File: config.mk
export PLATFORM = ihp-sg13g2
export DESIGN_NAME = hilo_muldiv_unit
export DESIGN_NICKNAME = d
export VERILOG_FILES = /design/src/rtl/hilo_muldiv_unit.sv
export SDC_FILE = /design/constraint.sdc
export NUM_CORES = 1
export LEC_CHECK = 0
export ABC_AREA = 1
export BUFFER_PORTS_ARGS = -buffer_cell sg13g2_buf_2
export CAP_MARGIN = 20
export CORE_ASPECT_RATIO = 1.75
export CORE_MARGIN = 22
export CORE_UTILIZATION = 61
export DETAILED_ROUTE_END_ITERATION = 12
export PLACE_DENSITY = 0.82
export SYNTH_ARGS = -nofsm -noshare
export SYNTH_HDL_FRONTEND = slang
export SYNTH_SLANG_ARGS = --single-unit
File: constraint.sdc
create_clock -name clk -period 3.9 [get_ports clk]
set_input_delay 0.195 -clock clk [delete_from_list [all_inputs] [get_ports clk]]
set_output_delay 0.195 -clock clk [all_outputs]
set_load 0.01 [all_outputs]
File: src/rtl/hilo_muldiv_unit.sv
// Iterative multiply/divide unit with architectural HI/LO registers.
// One shift-add or restoring-subtract step per cycle, then a sign-fix cycle.
module hilo_muldiv_unit #(
  parameter int unsigned WIDTH = 32
) (
  input  logic             clk,
  input  logic             rst,
  input  logic             start,
  input  logic [2:0]       op,
  input  logic [WIDTH-1:0] rs_data,
  input  logic [WIDTH-1:0] rt_data,
  output logic             busy,
  output logic             done,
  output logic [WIDTH-1:0] hi,
  output logic [WIDTH-1:0] lo
);

  localparam int unsigned CW = (WIDTH > 1) ? $clog2(WIDTH) : 1;
  localparam int unsigned W2 = 2 * WIDTH;

  localparam logic [2:0] OP_MULT  = 3'b000;
  localparam logic [2:0] OP_MULTU = 3'b001;
  localparam logic [2:0] OP_DIV   = 3'b010;
  localparam logic [2:0] OP_DIVU  = 3'b011;
  localparam logic [2:0] OP_MTHI  = 3'b100;
  localparam logic [2:0] OP_MTLO  = 3'b101;

  typedef enum logic [1:0] {S_IDLE, S_RUN, S_FIX} state_t;

  state_t           state_q, state_d;
  logic [CW-1:0]    cnt_q, cnt_d;
  logic [WIDTH-1:0] p_hi_q, p_hi_d;
  logic [WIDTH-1:0] p_lo_q, p_lo_d;
  logic [WIDTH-1:0] mcand_q, mcand_d;
  logic             is_div_q, is_div_d;
  logic             neg_p_q, neg_p_d;
  logic             neg_r_q, neg_r_d;
  logic             dz_q, dz_d;
  logic             busy_q, busy_d;
  logic             done_q, done_d;
  logic [WIDTH-1:0] hi_q, hi_d;
  logic [WIDTH-1:0] lo_q, lo_d;

  logic             arith_op, signed_op, sign_a, sign_b;
  logic [WIDTH-1:0] mag_a, mag_b;
  logic [WIDTH:0]   mult_sum, div_shift, div_diff;
  logic [W2-1:0]    prod_fix;
  logic [WIDTH-1:0] quo_fix, rem_fix;

  // State register
  always_ff @(posedge clk) begin
    if (rst) state_q <= S_IDLE;
    else     state_q <= state_d;
  end

  // Next-state logic
  always_comb begin
    state_d = state_q;
    unique case (state_q)
      S_IDLE:  if (start && arith_op) state_d = S_RUN;
      S_RUN:   if (cnt_q == '0) state_d = S_FIX;
      S_FIX:   state_d = S_IDLE;
      default: state_d = S_IDLE;
    endcase
  end

  // Operand decode and per-step arithmetic
  always_comb begin
    arith_op  = (op == OP_MULT) || (op == OP_MULTU) || (op == OP_DIV) || (op == OP_DIVU);
    signed_op = (op == OP_MULT) || (op == OP_DIV);
    sign_a    = signed_op && rs_data[WIDTH-1];
    sign_b    = signed_op && rt_data[WIDTH-1];
    mag_a     = sign_a ? WIDTH'(0) - rs_data : rs_data;
    mag_b     = sign_b ? WIDTH'(0) - rt_data : rt_data;
    mult_sum  = {1'b0, p_hi_q} + {1'b0, (p_lo_q[0] ? mcand_q : {WIDTH{1'b0}})};
    div_shift = {p_hi_q, p_lo_q[WIDTH-1]};
    div_diff  = div_shift - {1'b0, mcand_q};
    prod_fix  = neg_p_q ? W2'(0) - {p_hi_q, p_lo_q} : {p_hi_q, p_lo_q};
    quo_fix   = dz_q ? {WIDTH{1'b1}} : (neg_p_q ? WIDTH'(0) - p_lo_q : p_lo_q);
    rem_fix   = neg_r_q ? WIDTH'(0) - p_hi_q : p_hi_q;
  end

  // Datapath and output next values
  always_comb begin
    cnt_d    = cnt_q;
    p_hi_d   = p_hi_q;
    p_lo_d   = p_lo_q;
    mcand_d  = mcand_q;
    is_div_d = is_div_q;
    neg_p_d  = neg_p_q;
    neg_r_d  = neg_r_q;
    dz_d     = dz_q;
    busy_d   = busy_q;
    done_d   = 1'b0;
    hi_d     = hi_q;
    lo_d     = lo_q;
    unique case (state_q)
      S_IDLE: begin
        if (start) begin
          if (arith_op) begin
            is_div_d = op[1];
            neg_p_d  = sign_a ^ sign_b;
            neg_r_d  = sign_a;
            dz_d     = op[1] && (rt_data == '0);
            p_hi_d   = '0;
            p_lo_d   = op[1] ? mag_a : mag_b;
            mcand_d  = op[1] ? mag_b : mag_a;
            cnt_d    = CW'(WIDTH - 1);
            busy_d   = 1'b1;
          end else if (op == OP_MTHI) begin
            hi_d = rs_data;
          end else if (op == OP_MTLO) begin
            lo_d = rs_data;
          end
        end
      end
      S_RUN: begin
        cnt_d = cnt_q - CW'(1);
        if (is_div_q) begin
          // Restoring step: keep the difference only when it did not go negative
          if (!div_diff[WIDTH]) p_hi_d = div_diff[WIDTH-1:0];
          else                  p_hi_d = div_shift[WIDTH-1:0];
          p_lo_d = {p_lo_q[WIDTH-2:0], ~div_diff[WIDTH]};
        end else begin
          p_hi_d = mult_sum[WIDTH:1];
          p_lo_d = {mult_sum[0], p_lo_q[WIDTH-1:1]};
        end
      end
      S_FIX: begin
        if (is_div_q) begin
          hi_d = rem_fix;
          lo_d = quo_fix;
        end else begin
          hi_d = prod_fix[W2-1:WIDTH];
          lo_d = prod_fix[WIDTH-1:0];
        end
        busy_d = 1'b0;
        done_d = 1'b1;
      end
      default: ;
    endcase
  end

  // Datapath and output registers
  always_ff @(posedge clk) begin
    if (rst) begin
      cnt_q    <= '0;
      p_hi_q   <= '0;
      p_lo_q   <= '0;
      mcand_q  <= '0;
      is_div_q <= 1'b0;
      neg_p_q  <= 1'b0;
      neg_r_q  <= 1'b0;
      dz_q     <= 1'b0;
      busy_q   <= 1'b0;
      done_q   <= 1'b0;
      hi_q     <= '0;
      lo_q     <= '0;
    end else begin
      cnt_q    <= cnt_d;
      p_hi_q   <= p_hi_d;
      p_lo_q   <= p_lo_d;
      mcand_q  <= mcand_d;
      is_div_q <= is_div_d;
      neg_p_q  <= neg_p_d;
      neg_r_q  <= neg_r_d;
      dz_q     <= dz_d;
      busy_q   <= busy_d;
      done_q   <= done_d;
      hi_q     <= hi_d;
      lo_q     <= lo_d;
    end
  end

  assign busy = busy_q;
  assign done = done_q;
  assign hi   = hi_q;
  assign lo   = lo_q;

endmodule

**Yosys cells after proc, flatten, opt, wreduce, memory -nomap -nowiden**

Cells that the tools add are included.

- Bitwise operators: 2
- Reduce and logical (&&, ||, !) cells: 20
- Eq/ne operators: 15
- Multiplexer cells: 39
- Add/sub/neg operators: 8

Operators by type and width:

| cell | count |
|---|---|
| 32-bit two-way mux | 24 |
| 32-bit case mux with 2 select lines | 4 |
| 1-bit by 32-bit subtractor with 32-bit output, first input constant | 4 |
| 64-bit two-way mux | 1 |
| 1-bit by 64-bit subtractor with 64-bit output, first input constant | 1 |
| 32-bit by 32-bit adder with 33-bit output | 1 |
| 33-bit by 32-bit subtractor with 33-bit output | 1 |
| 32-bit zero test | 1 |
| 2-bit inequality test, second input constant | 8 |
| 5-bit two-way mux | 2 |
| 5-bit case mux with 2 select lines | 1 |
| 3-bit AND reduction | 3 |
| 3-bit by 2-bit == test with 1-bit output, second input constant | 2 |
| 3-bit == test, second input constant | 2 |
| 5-bit zero test | 1 |
| 5-bit AND reduction | 1 |
| 5-bit by 1-bit subtractor with 5-bit output, second input constant | 1 |
| 1-bit logical AND | 4 |
| 1-bit logical OR | 4 |
| 2-bit two-way mux | 2 |
| 2-bit case mux with 2 select lines | 1 |
| 4-bit AND reduction | 1 |
| 2-bit nonzero test | 2 |
| 3-bit by 1-bit == test with 1-bit output, second input constant | 1 |
| other kinds (9) | 11 |

- Output and inout port bits: 66
- Bits of input ports: 70
- Register bits: 173

**Depth between registers and ports, before layout**

Gate-level depths: netlist of the first run.

- Depth after elaboration: 8
- Gate-level depth with buffers: 46
- Depth with buffers taken out: 43

**Least setup slack after synthesis of the first run**

Ideal clock, no wire load.

- Path type: flip-flop to flip-flop
- Start point: register p_lo_q[0]
- End point: register hi_q[25] (netlist: hi[25])
- Buffers on the path: 2
- Period minus slack after synthesis: 3407 ps
- Cell stages (with the launch flop): 45
- Setup time: 128 ps
- Arrival: 3279 ps
- Data required time: 3772 ps
- Path slack: 493 ps
- Path through: dfrbpq_1 -> buf_8 -> nor2_2 -> nand3_1 -> nor2_2 -> nand2_2 -> nor2_2 -> nand3_1 -> nor2_2 -> nand2_2 -> nor2_2 -> nand2_2 -> nor3_2 -> nand2_2 -> nor2_2 -> nand2_2 -> nor2_2 -> inv_2 -> [9 not listed] -> nand2_2 -> nor2_2 -> nand2_2 -> nor2_2 -> nand2_2 -> nor2_2 -> nand2_2 -> nand2_2 -> buf_8 -> nand2_2 -> nor2_2 -> a21oi_2 -> nor2_2 -> o21ai_1 -> a21oi_2 -> nand2_2 -> xnor2_1 -> o21ai_1

- Longest elaborated chain between the ends: 4

RTL lines:

| element | line | source |
|---|---|---|
| start: declaration | 33 | `logic [WIDTH-1:0] p_lo_q, p_lo_d;` |
| start signal: assignment | 162 | `p_lo_q <= p_lo_d;` |
| 1-bit by 64-bit subtractor with 64-bit output | 78 | `prod_fix = neg_p_q ? W2'(0) - {p_hi_q, p_lo_q} : {p_hi_q, p_lo_q};` |
| 64-bit two-way mux | 78 |  |
| 32-bit two-way mux | 130 | `if (is_div_q) begin` |
| 32-bit case mux with 2 select lines | 97 | `unique case (state_q)` |
| end signal: assignment | 170 | `hi_q <= hi_d;` |
| end: declaration | 41 | `logic [WIDTH-1:0] hi_q, hi_d;` |

No other way between the ends.
A chain may end at the register's enable or synchronous reset.

**Worst setup path after layout of the first run**

- Start point: register p_lo_q[1]
- End point: register hi_q[17] (netlist: hi[17])

Same word-level chain as after synthesis.

==> summary.md, run 1 <==
| Metric | Value |
|---|---|
| Critical path type | `register to register` |
| I/O pin cnt | `136` |
| Vias/cell | `6.70` |
| Num rows | `72` |
| Area leader, netlist | `dfrbpq_1` |
| Initial Util | `61.8%` |
| Tcrit/Tclk final | `95.6%` |
| Worst vdd ir | `6.13 mV` |
| Post-Syn Area | `26,400 um2` |
| Nets | `2,725` |
| Share of layout cells above drive strength 1 | `10.2%` |
| CTS sink cnt | `173` |
| Placer Congestion | `0.654` |
| Top-area cell type share of the netlist area | `32.1%` |
| Vias after detailed routing | `17,900` |
| GRT busiest layer | `Metal2` |
| CTS Buf Count | `49` |
| Hpwl dp | `65,100 um` |
| Grt ovf | `0` |
| Seq cells post-synth | `173` |
| Antenna-violating nets left | `0` |
| Fillers | `2,122` |
| Total power per unit cell area | `179 nW/um2` |
| Die area | `64,200 um2` |
| Setup-failing EPs final | `0` |
| Relative slew slack | `80.2%` |
| Sequential fraction of the synthesis area | `32.1%` |
| Setup ws final | `0.173 ns` |
| Tapcells | `0` |
| Mapped Cells | `2,229` |
| Htree depth | `5` |
| Initial antenna violation count | `0` |
| Max-fanout violation count | `1` |
| Clock skew | `0.0181 ns` |
| Critical Path RT | `4.15 ns` |
| Worst-skew pair later-pin latency | `0.39 ns` |
| Total wire length | `79,500 um` |
| Total power | `0.00558 W` |
| CTS tree | `built` |
| Seq. cell area | `8480 um2` |
| Data arrival time of the critical path | `3.98 ns` |
| Fmax achieved | `0.268 GHz` |
| Area of the multi-input gates | `15,500 um2` |
| Syn Area/Cell | `11.8 um2` |
| Worst slew pin tran | `0.497 ns` |
| Routed len/inst | `29.8 um` |
| Crit path top cell by count | `nor2_2` |
| Post-route DRC violation count | `0` |
| Layout area overhead | `17.9%` |
| Synth warnings | `1` |
| Status | `finished with violations` |
| Worst setup SP type | `register` |
| ANT cells | `0` |
| Fin util | `72.8%` |
| Pre-CTS setup slack | `0.0700 ns` |
| Clock Tree Root | `buf_8` |
| Hold Crit Class | `input port to register` |
| Core ar. | `42,700 um2` |
| Metal4 usage | `6.98%` |
| Die X-Extent | `201 um` |
| Leakage | `888 nW` |
| Violated checks | `fanout limit` |
| Number of global-route vias before repair | `15,700` |
| Total GRT Usage | `16.1%` |
| CP max-delay cell | `dfrbpq_2` |
| Max-cap viol count | `0` |
| Slowest stage delay, CP | `0.19 ns` |
| Metal3 Use GR | `20.3%` |
| Initial drt markers | `1,868` |
| Largest net degree at the start of global routing | `17` |
| Pins Over Slew Limit | `0` |
| Netlist cell types | `30` |
| Worst setup EP type | `register` |
| Metal2 global-route usage | `39.7%` |
| Clk buf depth | `3` |
| Clock Pin Slew Worst Setup and Hold Paths | `0.03 ns` |
| First-pass GRT wire length | `114,000 um` |
| RSZ-0062 raised after global routing | `yes` |
| Die span in y | `319 um` |
| Input/output buffers | `135` |
| Crit-path max FO | `4` |
| Final Hold Vio Count | `0` |
| Tmin final | `3.73 ns` |
| Synth area leaders | `dfrbpq_1 32%, nand2_1 10%, o21ai_1 8.0%` |
| TritonRoute pass-1 iters | `5` |
-- cell type report --
class	instances	area share (%)
multi-input combinational	1667	49.8
sequential	173	27.3
timing repair buffer	378	10.0
clock buffer	49	4.84
tie	173	4.04
inverter	213	3.78
clock inverter	13	0.228
-- state kept, by name, indices dropped and copies added, names as in the netlist --
register,cells
busy,1
cnt_q,5
done,1
dz_q,1
hi,32
is_div_q,1
lo,32
mcand_q,32
neg_p_q,1
neg_r_q,1
p_hi_q,32
p_lo_q,32
state_q,2
-- synthesized netlist by cell type --
library cell,n
nor4_1,5
nor3_2,1
dfrbpq_1,173
buf_1,163
nand2b_1,69
nand3_1,112
a22oi_1,91
nor2_1,218
or2_1,2
buf_2,7
and2_1,4
inv_1,209
a21oi_1,214
buf_4,2
xnor2_1,107
tiehi,1
o21ai_1,232
nand3b_1,18
nand2_2,14
nand4_1,10
buf_8,3
inv_2,4
a21o_1,11
nor2b_1,46
nand2_1,364
xor2_1,26
a221oi_1,40
nor3_1,63
a21oi_2,3
nor2_2,17
-- routing by layer --
layer | vias up | wire length (um)
Metal5 | - | 227
Metal4 | 48 | 16900
Metal3 | 1566 | 28300
Metal2 | 8042 | 34100
Metal1 | 8210 | -
-- cell usage in the layout, fill, tap and decap left out, drive strengths merged, types with 26 or more instances in the layout --
master,n
o21ai,232
inv,226
nor3,64
nand2,378
nor2,235
dfrbpq,173
xnor2,107
buf,426
nor2b,46
xor2,26
nand2b,69
a21oi,217
nand3,112
a22oi,91
tiehi,173
a221oi,40
-- power breakdown --
part	switching (W)	internal [W]
clock network	0.000620	0.00123
logic	0.000738	0.000386
registers	0.0000679	0.00254
total	0.00143	0.00415
-- worst max-delay path, delay by kind of cell (launching register included) --
| family | cells | cell delay (ns) |
|---|---|---|
| and+or+nand+nor | 32 | 2.68 |
| DFF | 1 | 0.19 |
| AOI/OAI and AO/OA | 5 | 0.43 |
| buffers and inverters | 5 | 0.28 |
-- cell families after synthesis --
group	after synthesis	synth area share [%]
AOI/OAI and AO/OA	591	22.0
xor gates and xnor gates	133	7.32
buffers and inverters	388	9.53
DFF	173	32.1
other	1	0.0275
and+or+nand+nor	943	29.0
-- per-stage QoR --
stage          area [um2]  hold slack, ns  setup TNS (ns)  cells
3_3_place_gp        28800           0.293               0   2531
3_5_place_dp        28800           0.296               0   2531
5_1_grt             31100          0.0555           -1.17   2666
2_1_floorplan       27600           0.280               0   2401
4_1_cts             30400          0.0449               0   2594
6_report            31100          0.0575               0   2666
-- repair_timing --
| item | in CTS | in global routing |
|---|---|---|
| setup buffers | 0 | 72 |
| gates resized for setup | 0 | 47 |
| endpoints found under the setup margin | 0 | 52 |
| endpoints found under the hold margin | 2 | 0 |
| hold buffers | 1 | 0 |
-- worst paths after layout --
path	from	end	slack, ns	cells after the start
hold reg to reg	cnt_q[4]	cnt_q[4]	0.31	2
setup / recovery	p_lo_q[1]	hi[17]	0.17	42
setup reg to reg	p_lo_q[1]	hi[17]	0.17	42
hold / removal	rt_data[30]	dz_q	0.06	4
Note: power is estimated with default switching activity, not from simulation.
==> run 2: changes to the inputs <==
--- a/config.mk
+++ b/config.mk
@@ -12,6 +12,7 @@
 export CORE_MARGIN = 22
 export CORE_UTILIZATION = 61
 export DETAILED_ROUTE_END_ITERATION = 12
+export GPL_TIMING_DRIVEN = 0
 export PLACE_DENSITY = 0.82
 export SYNTH_ARGS = -nofsm -noshare
 export SYNTH_HDL_FRONTEND = slang
==> summary.md, run 2 (synthesis results as in run 1) <==
| Metric | Value |
|---|---|
| Highest routed layer | `Metal5` |
| Setup ws final | `-0.0374 ns (-0.211 ns)` |
| Worst setup SP type | `register` |
| CP max-delay cell | `dfrbpq_1` |
| Vias after detailed routing | `19,000 (+6.3%)` |
| Metal4 wire len | `24,600 um (+46%)` |
| Relative slew slack | `83.7% (+3.5 points)` |
| Worst-skew pair later-pin latency | `0.40 ns (about the same)` |
| Tapcells | `0 (unchanged)` |
| Input/output buffers | `129 (-4.4%)` |
| Slowest stage delay, CP | `0.18 ns (about the same)` |
| Placer Congestion | `0.731 (+12%)` |
| CTS Buf Count | `49 (unchanged)` |
| I/O pin cnt | `136 (unchanged)` |
| Initial drt markers | `2,110 (+13%)` |
| Violated checks | `fanout limit, setup timing` |
| Design area | `32,400 um2 (+4.3%)` |
| Fillers | `2,064 (-2.7%)` |
| Crit path top cell by count | `nor2_2` |
| Worst setup EP type | `register` |
| Clk buf depth | `3 (unchanged)` |
| Largest net degree at the start of global routing | `17 (unchanged)` |
| Leakage | `822 nW (-7.4%)` |
| Initial Util | `61.8% (unchanged)` |
| Most common cell after layout, fill and taps aside | `buf_1` |
| Most frequent cells in the layout | `375 x buf_1, 331 x nand2_1, 232 x o21ai_1, 216 x inv_1, 211 x nor2_1` |
| Vias/cell | `6.74 (+0.59%)` |
| Routed len/inst | `33.1 um (+11%)` |
| WL Metal2 | `36,700 um (+7.6%)` |
| Area of the multi-input gates | `15,600 um2 (+0.70%)` |
| Worst slew pin tran | `0.409 ns (-0.0879 ns)` |
| Core ar. | `42,700 um2 (unchanged)` |
| Crit-path max FO | `7 (+3)` |
| Final Hold Vio Count | `0 (unchanged)` |
| Tcrit/Tclk final | `101% (+5.4 points)` |
| Clock Pin Slew Worst Setup and Hold Paths | `0.03 ns (about the same)` |
| Status | `finished with violations` |
| Setup_tns | `-0.0461 ns (-0.0461 ns)` |
| Total GRT Usage | `18.8% (+2.7 points)` |
| Hold Crit Class | `input port to register` |
| Max-cap viol count | `0 (unchanged)` |
| Die span in y | `319 um (unchanged)` |
| Num rows | `72 (unchanged)` |
| Total wire length | `93,400 um (+17%)` |
| Nets | `2,876 (+5.5%)` |
| Pre-CTS setup slack | `-0.711 ns (-0.781 ns)` |
| TritonRoute pass-1 iters | `5 (unchanged)` |
| Clock skew | `0.0266 ns (+0.00856 ns)` |
| Pins Over Slew Limit | `0 (unchanged)` |
| Total power per unit cell area | `175 nW/um2 (-2.3%)` |
| Critical path type | `register to register` |
| Post-route DRC violation count | `0 (unchanged)` |
| Die X-Extent | `201 um (unchanged)` |
| ANT cells | `0 (unchanged)` |
| Dpl cell area | `29,600 um2 (+3.0%)` |
| Fin util | `75.9% (+3.2 points)` |
| Worst vdd ir | `6.88 mV (+12%)` |
| First-pass GRT wire length | `129,000 um (+13%)` |
| RSZ-0062 raised after global routing | `yes` |
| Critical Path RT | `4.15 ns (about the same)` |
| Seq. cell area | `8480 um2 (about the same)` |
| Layout area overhead | `23.0%` |
| CTS tree | `built` |
| Metal3 Wirelength | `31,700 um (+12%)` |
| Hpwl dp | `76,700 um (+18%)` |
| Grt ovf | `0 (unchanged)` |
| Data arrival time of the critical path | `4.19 ns (+0.21 ns)` |
| Die area | `64,200 um2 (unchanged)` |
| Max-fanout violation count | `1 (unchanged)` |
| Setup-failing EPs final | `3 (+3)` |
| Htree depth | `5 (unchanged)` |
| Number of global-route vias before repair | `16,500 (+5.6%)` |
| Initial antenna violation count | `0 (unchanged)` |
| Fmax achieved | `0.254 GHz (-5.4%)` |
| Tmin final | `3.94 ns (+0.211 ns)` |
| Total power | `0.00569 W (+2.0%)` |
| Clock Tree Root | `buf_8` |
| CTS sink cnt | `173 (unchanged)` |
| Antenna-violating nets left | `0 (unchanged)` |
| Share of layout cells above drive strength 1 | `10.8% (+0.66 points)` |
[run 2: cell count changes in the layout (fill, tap and decap cells not counted), sizes merged]
cell and change:
dlygate4sd3 -1, buf +152
[run 2: final cells by class]
type	count	share of cell area, %
Sequential cell	173	26.2
Inverter	213	3.66
Timing Repair Buffer	358	9.07
Clock inverter	13	0.218
Buffer	171	4.30
Multi-Input combinational cell	1667	48.1
Tie cell	173	3.87
Clock buffer	49	4.64
[run 2: final timing paths]
check        cells past startpoint         from     end  slack [ns]
max                             44    p_lo_q[0]  hi[29]       -0.04
min                              4  rt_data[30]    dz_q        0.09
max reg2reg                     44    p_lo_q[0]  hi[29]       -0.04
min reg2reg                      2         busy    busy        0.31
[run 2: power breakdown]
part           total [W]  internal, W  switching [W]
logic            0.00125     0.000406       0.000844
clock network    0.00186      0.00123       0.000625
registers        0.00258      0.00254      0.0000456
total            0.00569      0.00417        0.00151
[run 2: per-stage QoR]
stage	cells	hold slack, ns
after floorplan	2401	0.280
after global placement	2530	0.298
after detailed placement	2647	0.301
after CTS	2721	0.0540
after global routing	2817	0.0617
final	2817	0.0857
[run 2: what timing repair did]
action	in CTS	in global routing
setup buffers	13	100
pin swaps	7	31
gates resized for setup	23	75
hold buffers	0	0
endpoints found under the setup margin	38	52
[run 2: layer usage]
metal / vias up / global-route usage (%)
Metal4: 112 / 12.2
Metal5: - / 0
Metal3: 1919 / 22.9
Metal2: 8414 / 43.1
Metal1: 8545 / -
[run 2: critical path: cells and delay by family (launching register included)]
family,cells,cell delay (ns)
and+or+nand+nor,33,2.76
DFF,1,0.18
buffers and inverters,6,0.34
AOI/OAI and AO/OA,4,0.44
xor gates and xnor gates,1,0.09
==> run 3: changes to the inputs <==
--- a/config.mk
+++ b/config.mk
@@ -8,8 +8,8 @@
 export ABC_AREA = 1
 export BUFFER_PORTS_ARGS = -buffer_cell sg13g2_buf_2
 export CAP_MARGIN = 20
-export CORE_ASPECT_RATIO = 1.75
-export CORE_MARGIN = 22
+export CORE_ASPECT_RATIO = 0.75
+export CORE_MARGIN = 20
 export CORE_UTILIZATION = 61
 export DETAILED_ROUTE_END_ITERATION = 12
 export GPL_TIMING_DRIVEN = 0
==> summary.md, run 3 (synthesis results as in run 1) <==
| Metric | Value |
|---|---|
| Tapcells | `0 (unchanged)` |
| CTS sink cnt | `173 (unchanged)` |
| Crit path top cell by count | `nor2_2` |
| Num rows | `46 (-36%)` |
| TritonRoute pass-1 iters | `5 (unchanged)` |
| WL Metal2 | `34,300 um (-6.4%)` |
| Tcrit/Tclk final | `105% (+4.4 points)` |
| Initial Util | `63.3% (+1.6 points)` |
| Grt ovf | `0 (unchanged)` |
| Routed len/inst | `34.8 um (+5.0%)` |
| Pins Over Slew Limit | `0 (unchanged)` |
| Die span in y | `220 um (-31%)` |
| Critical path type | `register to register` |
| First-pass GRT wire length | `139,000 um (+7.3%)` |
| Clock skew | `0.0213 ns (-0.00534 ns)` |
| Critical Path RT | `4.15 ns (about the same)` |
| CP max-delay cell | `dfrbpq_2` |
| Metal3 Wirelength | `45,500 um (+44%)` |
| Hold Crit Class | `input port to register` |
| Initial antenna violation count | `0 (unchanged)` |
| Most frequent cells in the layout | `436 x buf_1, 317 x nand2_1, 232 x o21ai_1, 212 x inv_1, 204 x nor2_1` |
| Layout area overhead | `25.3%` |
| Fmax achieved | `0.243 GHz (-4.1%)` |
| Clock Pin Slew Worst Setup and Hold Paths | `0.03 ns (about the same)` |
| Max-fanout violation count | `1 (unchanged)` |
| CTS Buf Count | `49 (unchanged)` |
| Setup-failing EPs final | `19 (+16)` |
| Htree depth | `5 (unchanged)` |
| Final Hold Vio Count | `0 (unchanged)` |
| Largest net degree at the start of global routing | `17 (unchanged)` |
| Antenna-violating nets left | `0 (unchanged)` |
| Total power | `0.00587 W (+3.2%)` |
| Metal4 wire len | `15,600 um (-37%)` |
| Most common cell after layout, fill and taps aside | `buf_1` |
| Post-route DRC violation count | `0 (unchanged)` |
| Vias/cell | `6.89 (+2.3%)` |
| Tmin final | `4.11 ns (+0.170 ns)` |
| Design area | `33,100 um2 (+1.9%)` |
| Share of layout cells above drive strength 1 | `12.0% (+1.2 points)` |
| Data arrival time of the critical path | `4.36 ns (+0.17 ns)` |
| Total power per unit cell area | `178 nW/um2 (+1.3%)` |
| Total GRT Usage | `20.3% (+1.6 points)` |
| I/O pin cnt | `136 (unchanged)` |
| Placer Congestion | `0.699 (-4.3%)` |
| Die area | `61,700 um2 (-4.0%)` |
| Worst-skew pair later-pin latency | `0.39 ns (about the same)` |
| Worst hold start | `rt_data[0]` |
| Number of global-route vias before repair | `18,100 (+9.2%)` |
| R2R Path Start | `p_lo_q[0]` |
| Leakage | `746 nW (-9.2%)` |
| Clk buf depth | `3 (unchanged)` |
| Die X-Extent | `280 um (+39%)` |
| Crit-path max FO | `5 (-2)` |
| Initial drt markers | `2,560 (+21%)` |
| Slowest stage delay, CP | `0.19 ns (about the same)` |
| Relative slew slack | `83.3% (-0.43 points)` |
| Total wire length | `100,000 um (+7.4%)` |
| Setup ws final | `-0.208 ns (-0.170 ns)` |
| Worst setup EP type | `register` |
| Worst vdd ir | `3.85 mV (-44%)` |
| Max-cap viol count | `0 (unchanged)` |
| Core ar. | `41,600 um2 (-2.5%)` |
| Worst slew pin tran | `0.420 ns (+0.0108 ns)` |
| Hpwl dp | `77,400 um (+0.93%)` |
| Dpl cell area | `29,600 um2 (unchanged)` |
| Clock Tree Root | `buf_8` |
| Input/output buffers | `129 (unchanged)` |
| Vias after detailed routing | `19,900 (+4.6%)` |
| Cts hold-fix bufs | `0 (unchanged)` |
| Violated checks | `fanout limit, setup timing` |
| CTS tree | `built` |
| Status | `finished with violations` |
| Setup_tns | `-1.66 ns (-1.61 ns)` |
| RSZ-0062 raised after global routing | `yes` |
| ANT cells | `0 (unchanged)` |
| CP startpoint | `p_lo_q[0]` |
| Worst setup SP type | `register` |
| Nets | `2,940 (+2.2%)` |
==> run 3: layout make-up <==
class | instances | area (um2)
multi-input combinational | 1667 | 15700
inverter | 213 | 1200
timing repair buffer | 426 | 3490
fill | 1824 | 8580
buffer | 167 | 1310
tie | 173 | 1260
sequential | 173 | 8490
clock inverter | 13 | 70.8
clock buffer | 49 | 1500
==> run 3: path summary, 6_finish.rpt <==
path         slack, ns  cells past startpoint          to
min reg2reg       0.32                      2        busy
min               0.09                      3  mcand_q[0]
max              -0.21                     43      hi[29]
max reg2reg      -0.21                     43      hi[29]
==> run 3: power by group <==
part | internal [W] | switching (W) | total, W
sequential | 0.00254 | 0.0000495 | 0.00259
combinational | 0.000450 | 0.000924 | 0.00137
clock | 0.00123 | 0.000681 | 0.00191
total | 0.00422 | 0.00165 | 0.00587
==> run 3: layer usage <==
metal | part of all wire (%) | track usage [%] | vias up
Metal1 | - | - | 8653
Metal5 | 4.8 | 2.87 | -
Metal3 | 45 | 34.9 | 2187
Metal2 | 34 | 39.4 | 8730
Metal4 | 16 | 4.61 | 293
==> run 3: repair_timing <==
action,CTS,global route
endpoints found under the setup margin,42,62
setup buffers,111,105
pin swaps,11,56
gates resized for setup,30,116
==> run 3: worst max-delay path: cells and delay by family (launching register included) <==
kind / cells / cell delay [ns]
buffers and inverters: 5 / 0.25
xor gates and xnor gates: 1 / 0.14
AOI/OAI and AO/OA: 4 / 0.49
DFF: 1 / 0.19
and+or+nand+nor: 33 / 2.89
==> run 3: per-stage QoR <==
step                      cells  worst slack (ns)  hold slack [ns]  utilization, %
after CTS                  2815          -0.00503           0.0635            77.0
after detailed placement   2647            -0.756            0.302            71.2
after floorplan            2401             0.493            0.280               -
after global routing       2881            -0.393           0.0536            79.4
after global placement     2530            -0.422            0.297            69.2
final                      2881            -0.208           0.0924            79.4
